File: src/rtl/sap1_fetch_unit.sv
// SAP-1 instruction fetch stage: owns PC, MAR and IR, sequences the RAM read,
// and lends the RAM port to the execute stage while an instruction is held.
module sap1_fetch_unit #(
  parameter logic [3:0] RESET_PC   = 4'h0,
  parameter logic [3:0] HLT_OPCODE = 4'hF
) (
  input  logic       clk,
  input  logic       rst_n,
  input  logic       run,
  output logic [3:0] mem_addr,
  output logic       mem_en,
  input  logic [7:0] mem_data,
  output logic       instr_valid,
  output logic [3:0] opcode,
  output logic [3:0] operand,
  input  logic       exec_done,
  input  logic       pc_load,
  input  logic [3:0] pc_load_val,
  input  logic       exec_mem_rd,
  input  logic [3:0] exec_addr,
  output logic [3:0] pc,
  output logic       halted
);

  typedef enum logic [2:0] {
    IDLE = 3'd0,
    ADDR = 3'd1,
    READ = 3'd2,
    EXEC = 3'd3,
    HALT = 3'd4
  } state_t;

  state_t     state_reg;
  logic [3:0] pc_reg;
  logic [3:0] mar_reg;
  logic [7:0] ir_reg;

  always_ff @(posedge clk or negedge rst_n) begin
    if (!rst_n) begin
      state_reg <= IDLE;
      pc_reg    <= RESET_PC;
      mar_reg   <= 4'h0;
      ir_reg    <= 8'h00;
    end else begin
      unique case (state_reg)
        IDLE: begin
          if (run) state_reg <= ADDR;
        end
        ADDR: begin
          mar_reg   <= pc_reg;
          state_reg <= READ;
        end
        READ: begin
          // The only cycle the RAM is enabled for fetch, so IR never sees Z.
          ir_reg    <= mem_data;
          pc_reg    <= pc_reg + 4'd1;
          state_reg <= (mem_data[7:4] == HLT_OPCODE) ? HALT : EXEC;
        end
        EXEC: begin
          if (exec_done) begin
            if (pc_load) pc_reg <= pc_load_val;
            state_reg <= run ? ADDR : IDLE;
          end
        end
        HALT: begin
          state_reg <= HALT;
        end
        default: begin
          state_reg <= IDLE;
        end
      endcase
    end
  end

  // Status outputs decode the state register, so they clear with the async reset.
  assign instr_valid = (state_reg == EXEC);
  assign halted      = (state_reg == HALT);
  assign opcode      = ir_reg[7:4];
  assign operand     = ir_reg[3:0];
  assign pc          = pc_reg;

  always_comb begin
    mem_en   = 1'b0;
    mem_addr = mar_reg;
    unique case (state_reg)
      READ: begin
        mem_en = 1'b1;
      end
      EXEC: begin
        if (exec_mem_rd) begin
          mem_en   = 1'b1;
          mem_addr = exec_addr;
        end
      end
      default: begin
        mem_en = 1'b0;
      end
    endcase
  end

endmodule

File: config.mk
export PLATFORM = ihp-sg13g2
export DESIGN_NAME = sap1_fetch_unit
export DESIGN_NICKNAME = d
export VERILOG_FILES = /design/src/rtl/sap1_fetch_unit.sv
export SDC_FILE = /design/constraint.sdc
export NUM_CORES = 1
export LEC_CHECK = 0
export ABC_AREA = 1
export BUFFER_PORTS_ARGS = -buffer_cell sg13g2_buf_2
export CAP_MARGIN = 40
export CELL_PAD_IN_SITES_DETAIL_PLACEMENT = 0
export CELL_PAD_IN_SITES_GLOBAL_PLACEMENT = 1
export CORE_MARGIN = 20
export CORE_UTILIZATION = 38
export CTS_CLUSTER_DIAMETER = 80
export DETAILED_ROUTE_END_ITERATION = 6
export HOLD_SLACK_MARGIN = 0.12
export PLACE_DENSITY_LB_ADDON = 0.1
export RECOVER_POWER = 100
export SETUP_SLACK_MARGIN = 0.2
export SYNTH_ARGS = -nofsm -noshare
export SYNTH_HDL_FRONTEND = slang
export SYNTH_SLANG_ARGS = --single-unit
File: constraint.sdc
create_clock -name clk -period 1.15 [get_ports clk]
set_clock_uncertainty 0.15 [all_clocks]
set_input_delay 0.1725 -clock clk [delete_from_list [all_inputs] [get_ports clk]]
set_output_delay 0.1725 -clock clk [all_outputs]
set_load 0.005 [all_outputs]
* Word level (Yosys, flattened, before mapping)
Index checks and enable logic that the tools add are counted.
Widths: inputs -> output; s select.
** Word-level totals
- Bits in registers :: 19
- Input port bits :: 22
- Output and inout port bits :: 19
- Word-level logic and storage cells :: 29
** Operators by class
- $add $sub $neg :: 1
- Equality and inequality tests :: 8
- Mux-type cells :: 12
- Reductions and logical operators :: 4
** Operator list (count)
- $mux 4 :: 4
- $pmux 3 s5 :: 1
- $mux 3 :: 3
- $pmux 4 s2 :: 1
- $eq 3x2->1 const B :: 2
- $add 4x1->4 const B :: 1
- $eq 4x4->1 const B :: 1
- $ne 2x1->1 const B :: 2
- $eq 3x1->1 const B :: 1
- $eq 3x3->1 const B :: 1
- $logic_not 3->1 :: 1
- $reduce_and 3->1 :: 1
- $mux 1 :: 2
- $ne 2x2->1 const B :: 1
- $pmux 1 s2 :: 1
- $reduce_and 2->1 :: 1
- $reduce_bool 2->1 :: 1

* Longest topological paths before layout
Gate-level depths: netlist of the first run.
- Depth after elaboration :: 3
- Gate-level depth with buffers :: 8
- Gate-level depth less buffers :: 7

* Worst setup path after synthesis of the first run
Ideal clock, no wire load.
- Kind :: register to output
- Start point :: register state_reg[0]
- End point :: output port mem_addr[0]
- Data arrival time :: 658 ps
- Required time :: 827 ps
- Slack :: 169 ps
- Cell stages (with the launch flop) :: 5
- Buffers on the path :: 0
- Cells stage by stage :: dfrbpq_1 -> inv_1 -> nor2_2 -> nand2_2 -> mux2_1
** Between the ends
- Longest elaborated chain between the ends :: 2
** RTL lines
- from (decl) :: line 33 : state_t state_reg;
- from (signal assigned) :: line 57 : state_reg <= (mem_data[7:4] == HLT_OPCODE) ? HALT : EXEC;
- from (signal assigned) :: line 62 : state_reg <= run ? ADDR : IDLE;
- $eq 3x2->1
- named net instr_valid :: line 13 : output logic instr_valid,
- $mux 4 :: line 85 : unique case (state_reg)
- to (decl) :: line 10 : output logic [3:0] mem_addr,
The timed path passes the listed nets, and every way through them passes these cells.

* Worst setup path after layout of the first run
- Start point :: register state_reg[2]
- End point :: output port mem_addr[0]
** Between the ends
- Longest elaborated chain between the ends :: 2
** RTL lines (line)
- $eq 3x2->1 :: 85
- $mux 4 :: 85
Every way passes these cells.

==> metrics.txt, run 1 <==
status finished, violations left; failing checks setup timing; Worst slew margin 91.0%; Worst-Skew Late Latency 0.19 ns; gr ovfl total 0; most frequent cells in the layout buf_1 (35), buf_2 (32), dfrbpq_1 (16); commonest non-fill, non-tap cell in the layout buf_1; CP Data Required Time 0.83 ns; DR pass1 iterations 2; worst hold path class input port to flip-flop; row count 17; Fmax 0.836 GHz; synthesized area 0.00172 mm²; Worst Tran Pin Value 0.225 ns; Post-Route Utilization 61.6%; top cells by area, synth dfrbpq_1 (54%), mux2_1 (16%), nand2_1 (7.2%), nor2_1 (3.0%), a21oi_1 (2.6%); I/O Pins 41; Total Routed Length 3930 µm; clock sink total 19; H-tree depth 2; vias in the first global route 1,014; post-synth top area share 54.1%; critical path startpoint category flip-flop; fin crit period 1.20 ns; period utilization 104%; Clock Tree Root buf_2; first-iteration detailed-routing DRC count 20; n_taps 0; initial core utilization 40.2%; share of layout cells above drive strength 1 32.6%; gpl congestion 0.508; Static Leak 120 nW; WS Path Type flip-flop to output pin; DIE AREA 0.0115 mm²; post-route cell area 0.00264 mm²; number of max-fanout violations in the final report 0; Nets 202; Flop pwr share 48.3%; Cells after Synth 97; Max FO, Critical Path 5; Sw Share 28.0%; Worst Slack Setup Final -0.0455 ns; HPWL after detailed placement 2890 µm; first-pass GRT wire length 6130 µm; Post-DP Area 0.00211 mm²; clock network fraction of design power 8.5%; vias post-DR 891; IO buf count 40; TritonCTS buffer count 5; CTS max path bufs 2; ant diodes 0; dpl ws 0.0981 ns; syn avg cell area 17.8 µm²; Via-to-Cell Ratio 4.92; largest net degree at the start of global routing 9; cell internal pwr 2.18 mW; TNS Setup -0.169 ns; Slew Limit Fails 0; Antenna Nets Post-Route 0; Comb pwr share 43.2%; Chip Width 107 µm; Tot Pwr 3.03 mW; Die Ht 107 µm; reg-to-reg slack, setup 0.05 ns; Power Dens Cells 1150 mW/mm²; part of the Yosys area used for sequential elements 54.1%; initial antenna violation count 0; max FFs per register 8; Synth Register Bits 19; cell taking the most area after synthesis dfrbpq_1; post-synth cell types 20; Area Growth Syn to Fin 53.3%; Max-Cap Viols 0; Synth warnings 1; maximum vdd drop 14.2 mV; final setup vio count 5; gr usage total 5.08%; WL/cell 21.7 µm; Clk pin slew, worst setup/hold paths 0.05 ns; unrepaired setup endpoints after global routing yes; CORE AREA 0.00429 mm²; CTS tree built; P_sw 848 µW; crit end category output pin; Worst Path Arrival 0.87 ns; syn_nets 119; Final Hold Viols 0; DRC errors left 0
[metrics by stage]
| step | std cells | hold slack (ns) |
|---|---|---|
| after floorplan | 97 | 0.118 |
| after global placement | 140 | 0.131 |
| after detailed placement | 140 | 0.133 |
| after CTS | 178 | 0.119 |
| after global routing | 181 | 0.123 |
| final | 181 | 0.119 |
[synthesized netlist by cell type]
master    count
o21ai_1       4
nand2b_1      3
nand3_1       5
nor2_2        1
inv_4         1
nor2_1        7
dfrbpq_1     19
and2_1        1
mux2_1       15
nand2_1      17
nor3_1        1
buf_1         2
xnor2_1       1
or2_1         1
buf_4         1
nand2_2       2
a21oi_2       1
inv_1         8
a21oi_1       5
nor2b_1       2
[critical path: stages, from the launching register on]
cell and delay, ns:
dfrbpq_2 0.20, inv_4 0.03, nand2_2 0.05, nor2_2 0.06, nand2_2 0.11, mux2_1 0.17
buf_2 0.08
[metal layers]
| metal | global-route usage, % | wire length (µm) | vias to the layer above |
|---|---|---|---|
| Metal1 | - | - | 497 |
| Metal2 | 12.1 | 2070 | 390 |
| Metal3 | 8.62 | 1840 | 4 |
| Metal4 | 0 | 19 | 0 |
| Metal5 | 0 | 0 | - |
[cells by family after synthesis]
logic type / synth area share, %
AND/OR/NAND/NOR: 18.9
flip-flops: 54.1
multiplexers: 15.8
buffers and inverters: 4.85
AO/OA/AOI/OAI: 5.58
XOR/XNOR: 0.843
[repair_timing]
action | in CTS | in global routing
endpoints found under the hold margin | 20 | 3
hold buffers | 15 | 3
resized for setup | 15 | 11
setup buffers | 15 | 3
pin swaps | 8 | 8
setup endpoints to repair | 22 | 26
[power groups by stage]
stage	logic, mW	registers [mW]	clock network (mW)
2_1_floorplan	0.643	1.47	0
3_3_place_gp	1.03	1.49	0
3_5_place_dp	1.04	1.50	0
4_1_cts	1.31	1.47	0.264
5_1_grt	1.46	1.49	0.290
6_report	1.31	1.46	0.256
[path summary, 6_finish.rpt]
kind / start / depth (start not counted) / endpoint
worst max-delay path: state_reg[2]$_DFFE_PN0P_ / 6 / mem_addr[0]
worst min register to register: mar_reg[2]$_DFFE_PN0P_ / 2 / mar_reg[2]$_DFFE_PN0P_
max in group asynchronous: rst_n / 2 / ir_reg[4]$_DFFE_PN0P_
min in group asynchronous: rst_n / 2 / pc[1]$_DFFE_PN0P_
worst min-delay path: mem_data[6] / 4 / state_reg[2]$_DFFE_PN0P_
worst max register to register: state_reg[2]$_DFFE_PN0P_ / 8 / ir_reg[2]$_DFFE_PN0P_
[layout make-up]
| type | count | area, µm² |
|---|---|---|
| Timing Repair Buffer | 79 | 815 |
| Inverter | 9 | 58.1 |
| Sequential cell | 19 | 936 |
| Multi-Input combinational cell | 66 | 766 |
| Clock buffer | 7 | 59.9 |
| Fill cell | 238 | 1650 |
| Clock inverter | 1 | 5.44 |
Power figures use the tool's default switching activity.
==> inputs of run 2 (changes only) <==
--- a/config.mk
+++ b/config.mk
@@ -11,7 +11,7 @@
 export CELL_PAD_IN_SITES_DETAIL_PLACEMENT = 0
 export CELL_PAD_IN_SITES_GLOBAL_PLACEMENT = 1
 export CORE_MARGIN = 20
-export CORE_UTILIZATION = 38
+export CORE_UTILIZATION = 30
 export CTS_CLUSTER_DIAMETER = 80
 export DETAILED_ROUTE_END_ITERATION = 6
 export HOLD_SLACK_MARGIN = 0.12
==> metrics.txt, run 2 (synthesis gave the netlist of run 1 again) <==
share of layout cells above drive strength 1 33.9% (was 32.6%); clock sink total 19 (unchanged); n_taps 0 (unchanged); row count 19 (was 17); Total Routed Length 4190 µm (was 3930 µm); vias in the first global route 905 (was 1,014); Worst-Skew Late Latency 0.19 ns (about the same); Clock Tree Root buf_4 (was buf_2); TNS Setup -0.227 ns (was -0.169 ns); most frequent cells in the layout buf_2 (33), buf_1 (27), nand2_1 (16), dfrbpq_1 (16) (was buf_1 (35), buf_2 (32), dfrbpq_1 (16)); Max FO, Critical Path 5 (unchanged); Clk pin slew, worst setup/hold paths 0.05 ns (about the same); IO buf count 40 (unchanged); WL/cell 23.3 µm (was 21.7 µm); Final Hold Viols 0 (unchanged); gr ovfl total 0 (unchanged); CP dominant cell by count nand2_2 (unchanged); worst path bufs/invs 2 (unchanged); initial core utilization 31.8% (was 40.2%); maximum vdd drop 8.23 mV (was 14.2 mV); Nets 201 (was 202); final setup vio count 5 (unchanged); CORE AREA 0.00541 mm² (was 0.00429 mm²); CP max-delay cell dfrbpq_2 (unchanged); status finished, violations left (unchanged); DR pass1 iterations 4 (was 2); first-pass GRT wire length 6170 µm (was 6130 µm); Inst Count DP 140 (unchanged); failing checks setup timing (unchanged); Antenna Nets Post-Route 0 (unchanged); dpl ws 0.103 ns (was 0.0981 ns); I/O Pins 41 (unchanged); max incr delay on CP 0.19 ns (was 0.20 ns); R2R depth 8 (unchanged); CP Data Required Time 0.83 ns (about the same); CP cell instances inv_4 > nand2_2 > nor2_2 > nand2_2 > mux2_1 > buf_2 (unchanged); TritonCTS buffer count 5 (unchanged); Hold Path Depth 2 (was 4); worst hold path class flip-flop to flip-flop (was input port to flip-flop); CTS tree built (unchanged); Chip Width 116 µm (was 107 µm); Fmax 0.830 GHz (was 0.836 GHz); CTS max path bufs 2 (unchanged); WP depth 6 (unchanged); WS Path Type flip-flop to output pin (unchanged); Area Growth Syn to Fin 54.5% (was 53.3%); Die Ht 116 µm (was 107 µm); Worst Slack Setup Final -0.0552 ns (was -0.0455 ns); Slew Limit Fails 0 (unchanged); HPWL after detailed placement 3040 µm (was 2890 µm); Static Leak 190 nW (was 120 nW); Worst Tran Pin Value 0.227 ns (was 0.225 ns); initial antenna violation count 0 (unchanged); critical path startpoint category flip-flop (unchanged); gr usage total 4.36% (was 5.08%); Worst slew margin 91.0% (about the same); crit end category output pin (unchanged); number of max-fanout violations in the final report 0 (unchanged); gpl congestion 0.510 (was 0.508); Worst Path Arrival 0.88 ns (was 0.87 ns); vias post-DR 896 (was 891); first-iteration detailed-routing DRC count 30 (was 20); commonest non-fill, non-tap cell in the layout buf_2 (was buf_1); largest net degree at the start of global routing 9 (unchanged); fin crit period 1.21 ns (was 1.20 ns); max FFs per register 8 (unchanged); Via-to-Cell Ratio 4.98 (was 4.92); DIE AREA 0.0134 mm² (was 0.0115 mm²); unrepaired setup endpoints after global routing yes (unchanged); DRC errors left 0 (unchanged); fin cells 180 (was 181); period utilization 105% (was 104%); reg-to-reg slack, setup 0.02 ns (was 0.05 ns); ant diodes 0 (unchanged); Max-Cap Viols 0 (unchanged); Worst path top cell family by delay simple AND/OR/NAND/NOR gates (unchanged); Power Dens Cells 1180 mW/mm² (was 1150 mW/mm²); H-tree depth 2 (unchanged)
==> run 2: layout make-up <==
| class | instances | area, µm² |
|---|---|---|
| fill | 329 | 2750 |
| sequential | 19 | 936 |
| timing repair buffer | 78 | 826 |
| multi-input combinational | 66 | 748 |
| clock buffer | 7 | 87.1 |
| inverter | 9 | 58.1 |
| clock inverter | 1 | 5.44 |
==> run 2: final timing paths <==
kind | from | endpoint
worst max-delay path | state_reg[2]$_DFFE_PN0P_ | mem_addr[1]
worst min-delay path | mar_reg[2]$_DFFE_PN0P_ | mar_reg[2]$_DFFE_PN0P_
worst max register to register | state_reg[2]$_DFFE_PN0P_ | ir_reg[3]$_DFFE_PN0P_
worst min register to register | mar_reg[2]$_DFFE_PN0P_ | mar_reg[2]$_DFFE_PN0P_
max in group asynchronous | rst_n | ir_reg[0]$_DFFE_PN0P_
min in group asynchronous | rst_n | ir_reg[4]$_DFFE_PN0P_
==> run 2: report_power, final <==
part | total (mW) | switching, mW | internal [mW]
clock | 0.337 | 0.155 | 0.182
combinational | 1.34 | 0.581 | 0.756
sequential | 1.47 | 0.116 | 1.35
total | 3.14 | 0.852 | 2.29
==> run 2: timing repair <==
| item | 4_1_cts | 5_1_grt |
|---|---|---|
| hold buffers | 15 | 4 |
| pin swaps | 2 | 6 |
| resized for setup | 8 | 20 |
| setup buffers | 6 | 11 |
| endpoints found under the hold margin | 18 | 4 |
| setup endpoints to repair | 18 | 26 |
==> run 2: worst reg2reg max path, stage by stage, from the launching register on <==
cell and delay (ns):
dfrbpq_2 0.19, inv_4 0.03, nand2_2 0.05, buf_1 0.07, buf_2 0.08, nor2_2 0.06, buf_1 0.12, buf_8 0.11
mux2_1 0.16
==> run 2: routing by layer <==
| layer | GRT usage [%] | routed length [µm] | vias up |
|---|---|---|---|
| Metal1 | - | - | 494 |
| Metal2 | 12.0 | 2480 | 398 |
| Metal3 | 6.20 | 1670 | 4 |
| Metal4 | 0 | 31 | 0 |
| Metal5 | 0 | 0 | - |
==> run 2: stage by stage <==
stage	area, µm²	total power [mW]	hold WS, ns	util (%)
CTS	2540	3.02	0.152	46.9
floorplan	1730	2.11	0.118	-
finish	2660	3.14	0.153	49.1
global placement	2110	2.52	0.135	39.0
detailed placement	2110	2.54	0.138	39.0
global route	2660	3.35	0.176	49.1
==> inputs of run 3 (changes only) <==
==> constraint.sdc (replaced) <==
create_clock -name clk -period 1.15 [get_ports clk]
set_clock_uncertainty 0.15 [all_clocks]
set_input_delay 0.0575 -clock clk [delete_from_list [all_inputs] [get_ports clk]]
set_output_delay 0.0575 -clock clk [all_outputs]
set_load 0.005 [all_outputs]
==> metrics.txt, run 3 (synthesis gave the netlist of run 1 again) <==
Via-to-Cell Ratio 4.90 (was 4.98); Final Hold Viols 0 (unchanged); Worst path top cell family by delay buffers and inverters (was simple AND/OR/NAND/NOR gates); first-pass GRT wire length 6250 µm (was 6170 µm); ant diodes 0 (unchanged); fin crit period 1.11 ns (was 1.21 ns); R2R depth 6 (was 8); DRC errors left 0 (unchanged); TritonCTS buffer count 5 (unchanged); Fmax 0.901 GHz (was 0.830 GHz); maximum vdd drop 7.00 mV (was 8.23 mV); Chip Width 116 µm (unchanged); max FFs per register 8 (unchanged); number of max-fanout violations in the final report 0 (unchanged); critical path startpoint category flip-flop (unchanged); Max FO, Critical Path 8 (was 5); Worst-Skew Late Latency 0.19 ns (about the same); Inst Count DP 140 (unchanged); Global Route Metal3 Usage 6.48% (was 6.20%); CP cell instances inv_4 > nand2_2 > buf_2 > nor2_2 > buf_2 > mux2_1 (was inv_4 > nand2_2 > nor2_2 > nand2_2 > mux2_1 > buf_2); crit end category flip-flop (was output pin); Area Growth Syn to Fin 49.8% (was 54.5%); fin cells 176 (was 180); Metal4 GRT Util 0% (unchanged); Reg2Reg Capture Point ir_reg[1]$_DFFE_PN0P_ (was ir_reg[3]$_DFFE_PN0P_); clock sink total 19 (unchanged); worst hold endpoint pc[1]$_DFFE_PN0P_ (was mar_reg[2]$_DFFE_PN0P_); Total Routed Length 4040 µm (was 4190 µm); most frequent cells in the layout buf_1 (31), buf_2 (27), dfrbpq_1 (16) (was buf_2 (33), buf_1 (27), nand2_1 (16), dfrbpq_1 (16)); Nets 199 (was 201); I/O Pins 41 (unchanged); Post-DP Area 0.00211 mm² (about the same); CP Data Required Time 1.06 ns (was 0.83 ns); post-route cell area 0.00258 mm² (was 0.00266 mm²); period utilization 96.5% (was 105%); initial core utilization 31.8% (unchanged); n_taps 0 (unchanged); Antenna Nets Post-Route 0 (unchanged); gpl congestion 0.507 (was 0.510); HPWL after detailed placement 2950 µm (was 3040 µm); TNS Setup 0 ns (was -0.227 ns); H-tree depth 2 (unchanged); Worst Tran Pin Value 0.197 ns (was 0.227 ns); CTS Hold Bufs 15 (unchanged); vias post-DR 863 (was 896); worst path bufs/invs 3 (was 2); DR pass1 iterations 3 (was 4); first-iteration detailed-routing DRC count 40 (was 30); CTS max path bufs 2 (unchanged); Power Dens Cells 1150 mW/mm² (was 1180 mW/mm²); gr usage total 4.33% (was 4.36%); largest net degree at the start of global routing 9 (unchanged); Worst slew margin 92.1% (was 91.0%); unrepaired setup endpoints after global routing yes (unchanged); Static Leak 191 nW (was 190 nW); gr ovfl total 0 (unchanged); Reg-to-Reg Start state_reg[2]$_DFFE_PN0P_ (unchanged); WS Path Type flip-flop to flip-flop (was flip-flop to output pin); Clk pin slew, worst setup/hold paths 0.04 ns (was 0.05 ns); IO buf count 40 (unchanged); max incr delay on CP 0.19 ns (about the same); Clock Tree Root buf_4 (unchanged); CTS tree built (unchanged); commonest non-fill, non-tap cell in the layout buf_1 (was buf_2); GR peak layer Metal2 (unchanged); final setup vio count 0 (was 5); Max-Cap Viols 0 (unchanged); CORE AREA 0.00541 mm² (unchanged); worst hold path class input port to flip-flop (was flip-flop to flip-flop); share of layout cells above drive strength 1 30.1% (was 33.9%); initial antenna violation count 0 (unchanged); WL/cell 22.9 µm (was 23.3 µm); CP max-delay cell dfrbpq_2 (unchanged); Worst Path Arrival 1.02 ns (was 0.88 ns); Die Ht 116 µm (unchanged); Slew Limit Fails 0 (unchanged); grt Metal2 use 11.5% (was 12.0%); hold_sp pc_load (was mar_reg[2]$_DFFE_PN0P_); reg-to-reg slack, setup 0.04 ns (was 0.02 ns); row count 19 (unchanged); CP dominant cell by count buf_2 (was nand2_2); Post-Route Utilization 47.7% (was 49.1%); DIE AREA 0.0134 mm² (unchanged); status finished clean (was finished, violations left); vias in the first global route 938 (was 905); Hold Path Depth 5 (was 2)
[run 3: cell count changes in the layout (fill, tap and decap cells not counted), sizes merged]
| cell | before | now |
|---|---|---|
| buf | 70 | 66 |
[run 3: routing by layer]
| layer | vias to the layer above | wire length (µm) |
|---|---|---|
| Metal1 | 488 | - |
| Metal4 | 0 | 26 |
| Metal2 | 373 | 2410 |
| Metal5 | - | 0 |
| Metal3 | 2 | 1610 |
[run 3: worst max path at each step]
stage / startpoint / to / slack [ns] / depth (start not counted)
6_report: state_reg[2]$_DFFE_PN0P_ / ir_reg[1]$_DFFE_PN0P_ / 0.04 / 6
5_1_grt: state_reg[2]$_DFFE_PN0P_ / mem_addr[3] / -0.02 / 6
4_1_cts: state_reg[2]$_DFFE_PN0P_ / mem_addr[0] / 0.04 / 6
3_5_place_dp: state_reg[0]$_DFFE_PN0P_ / mem_addr[0] / 0.09 / 5
3_3_place_gp: state_reg[1]$_DFFE_PN0P_ / ir_reg[4]$_DFFE_PN0P_ / 0.13 / 4
2_1_floorplan: state_reg[1]$_DFFE_PN0P_ / state_reg[0]$_DFFE_PN0P_ / 0.24 / 7
[run 3: worst min-delay path, stage by stage]
cell and delay, ns:
buf_2 0.06, nand2_1 0.05, a21oi_2 0.09, a21oi_1 0.08, a21oi_1 0.03
[run 3: through the flow]
step / power [mW] / hold slack (ns) / setup slack (ns)
after global routing: 3.19 / 0.0729 / -0.0173
after CTS: 2.97 / 0.0602 / 0.0351
after global placement: 2.52 / 0.0984 / 0.129
final: 2.98 / 0.0627 / 0.0406
after floorplan: 2.11 / 0.00451 / 0.240
after detailed placement: 2.53 / 0.0988 / 0.0861
[run 3: cell type report]
class,instances,area [µm²]
Clock buffer,5,72.6
Multi-Input combinational cell,66,740
Inverter,9,58.1
Sequential cell,19,936
Fill cell,343,2830
Clock inverter,1,5.44
Timing Repair Buffer,76,767
[run 3: power breakdown]
group / internal [mW] / switching (mW)
Clock: 0.162 / 0.151
Combinational: 0.648 / 0.549
Sequential: 1.35 / 0.116
Total: 2.16 / 0.817
[run 3: timing repair]
action                                 4_1_cts  5_1_grt
setup endpoints to repair                   22       26
pin swaps                                    3        9
setup buffers                                6        9
gates resized for setup                      8       14
endpoints found under the hold margin       29        1
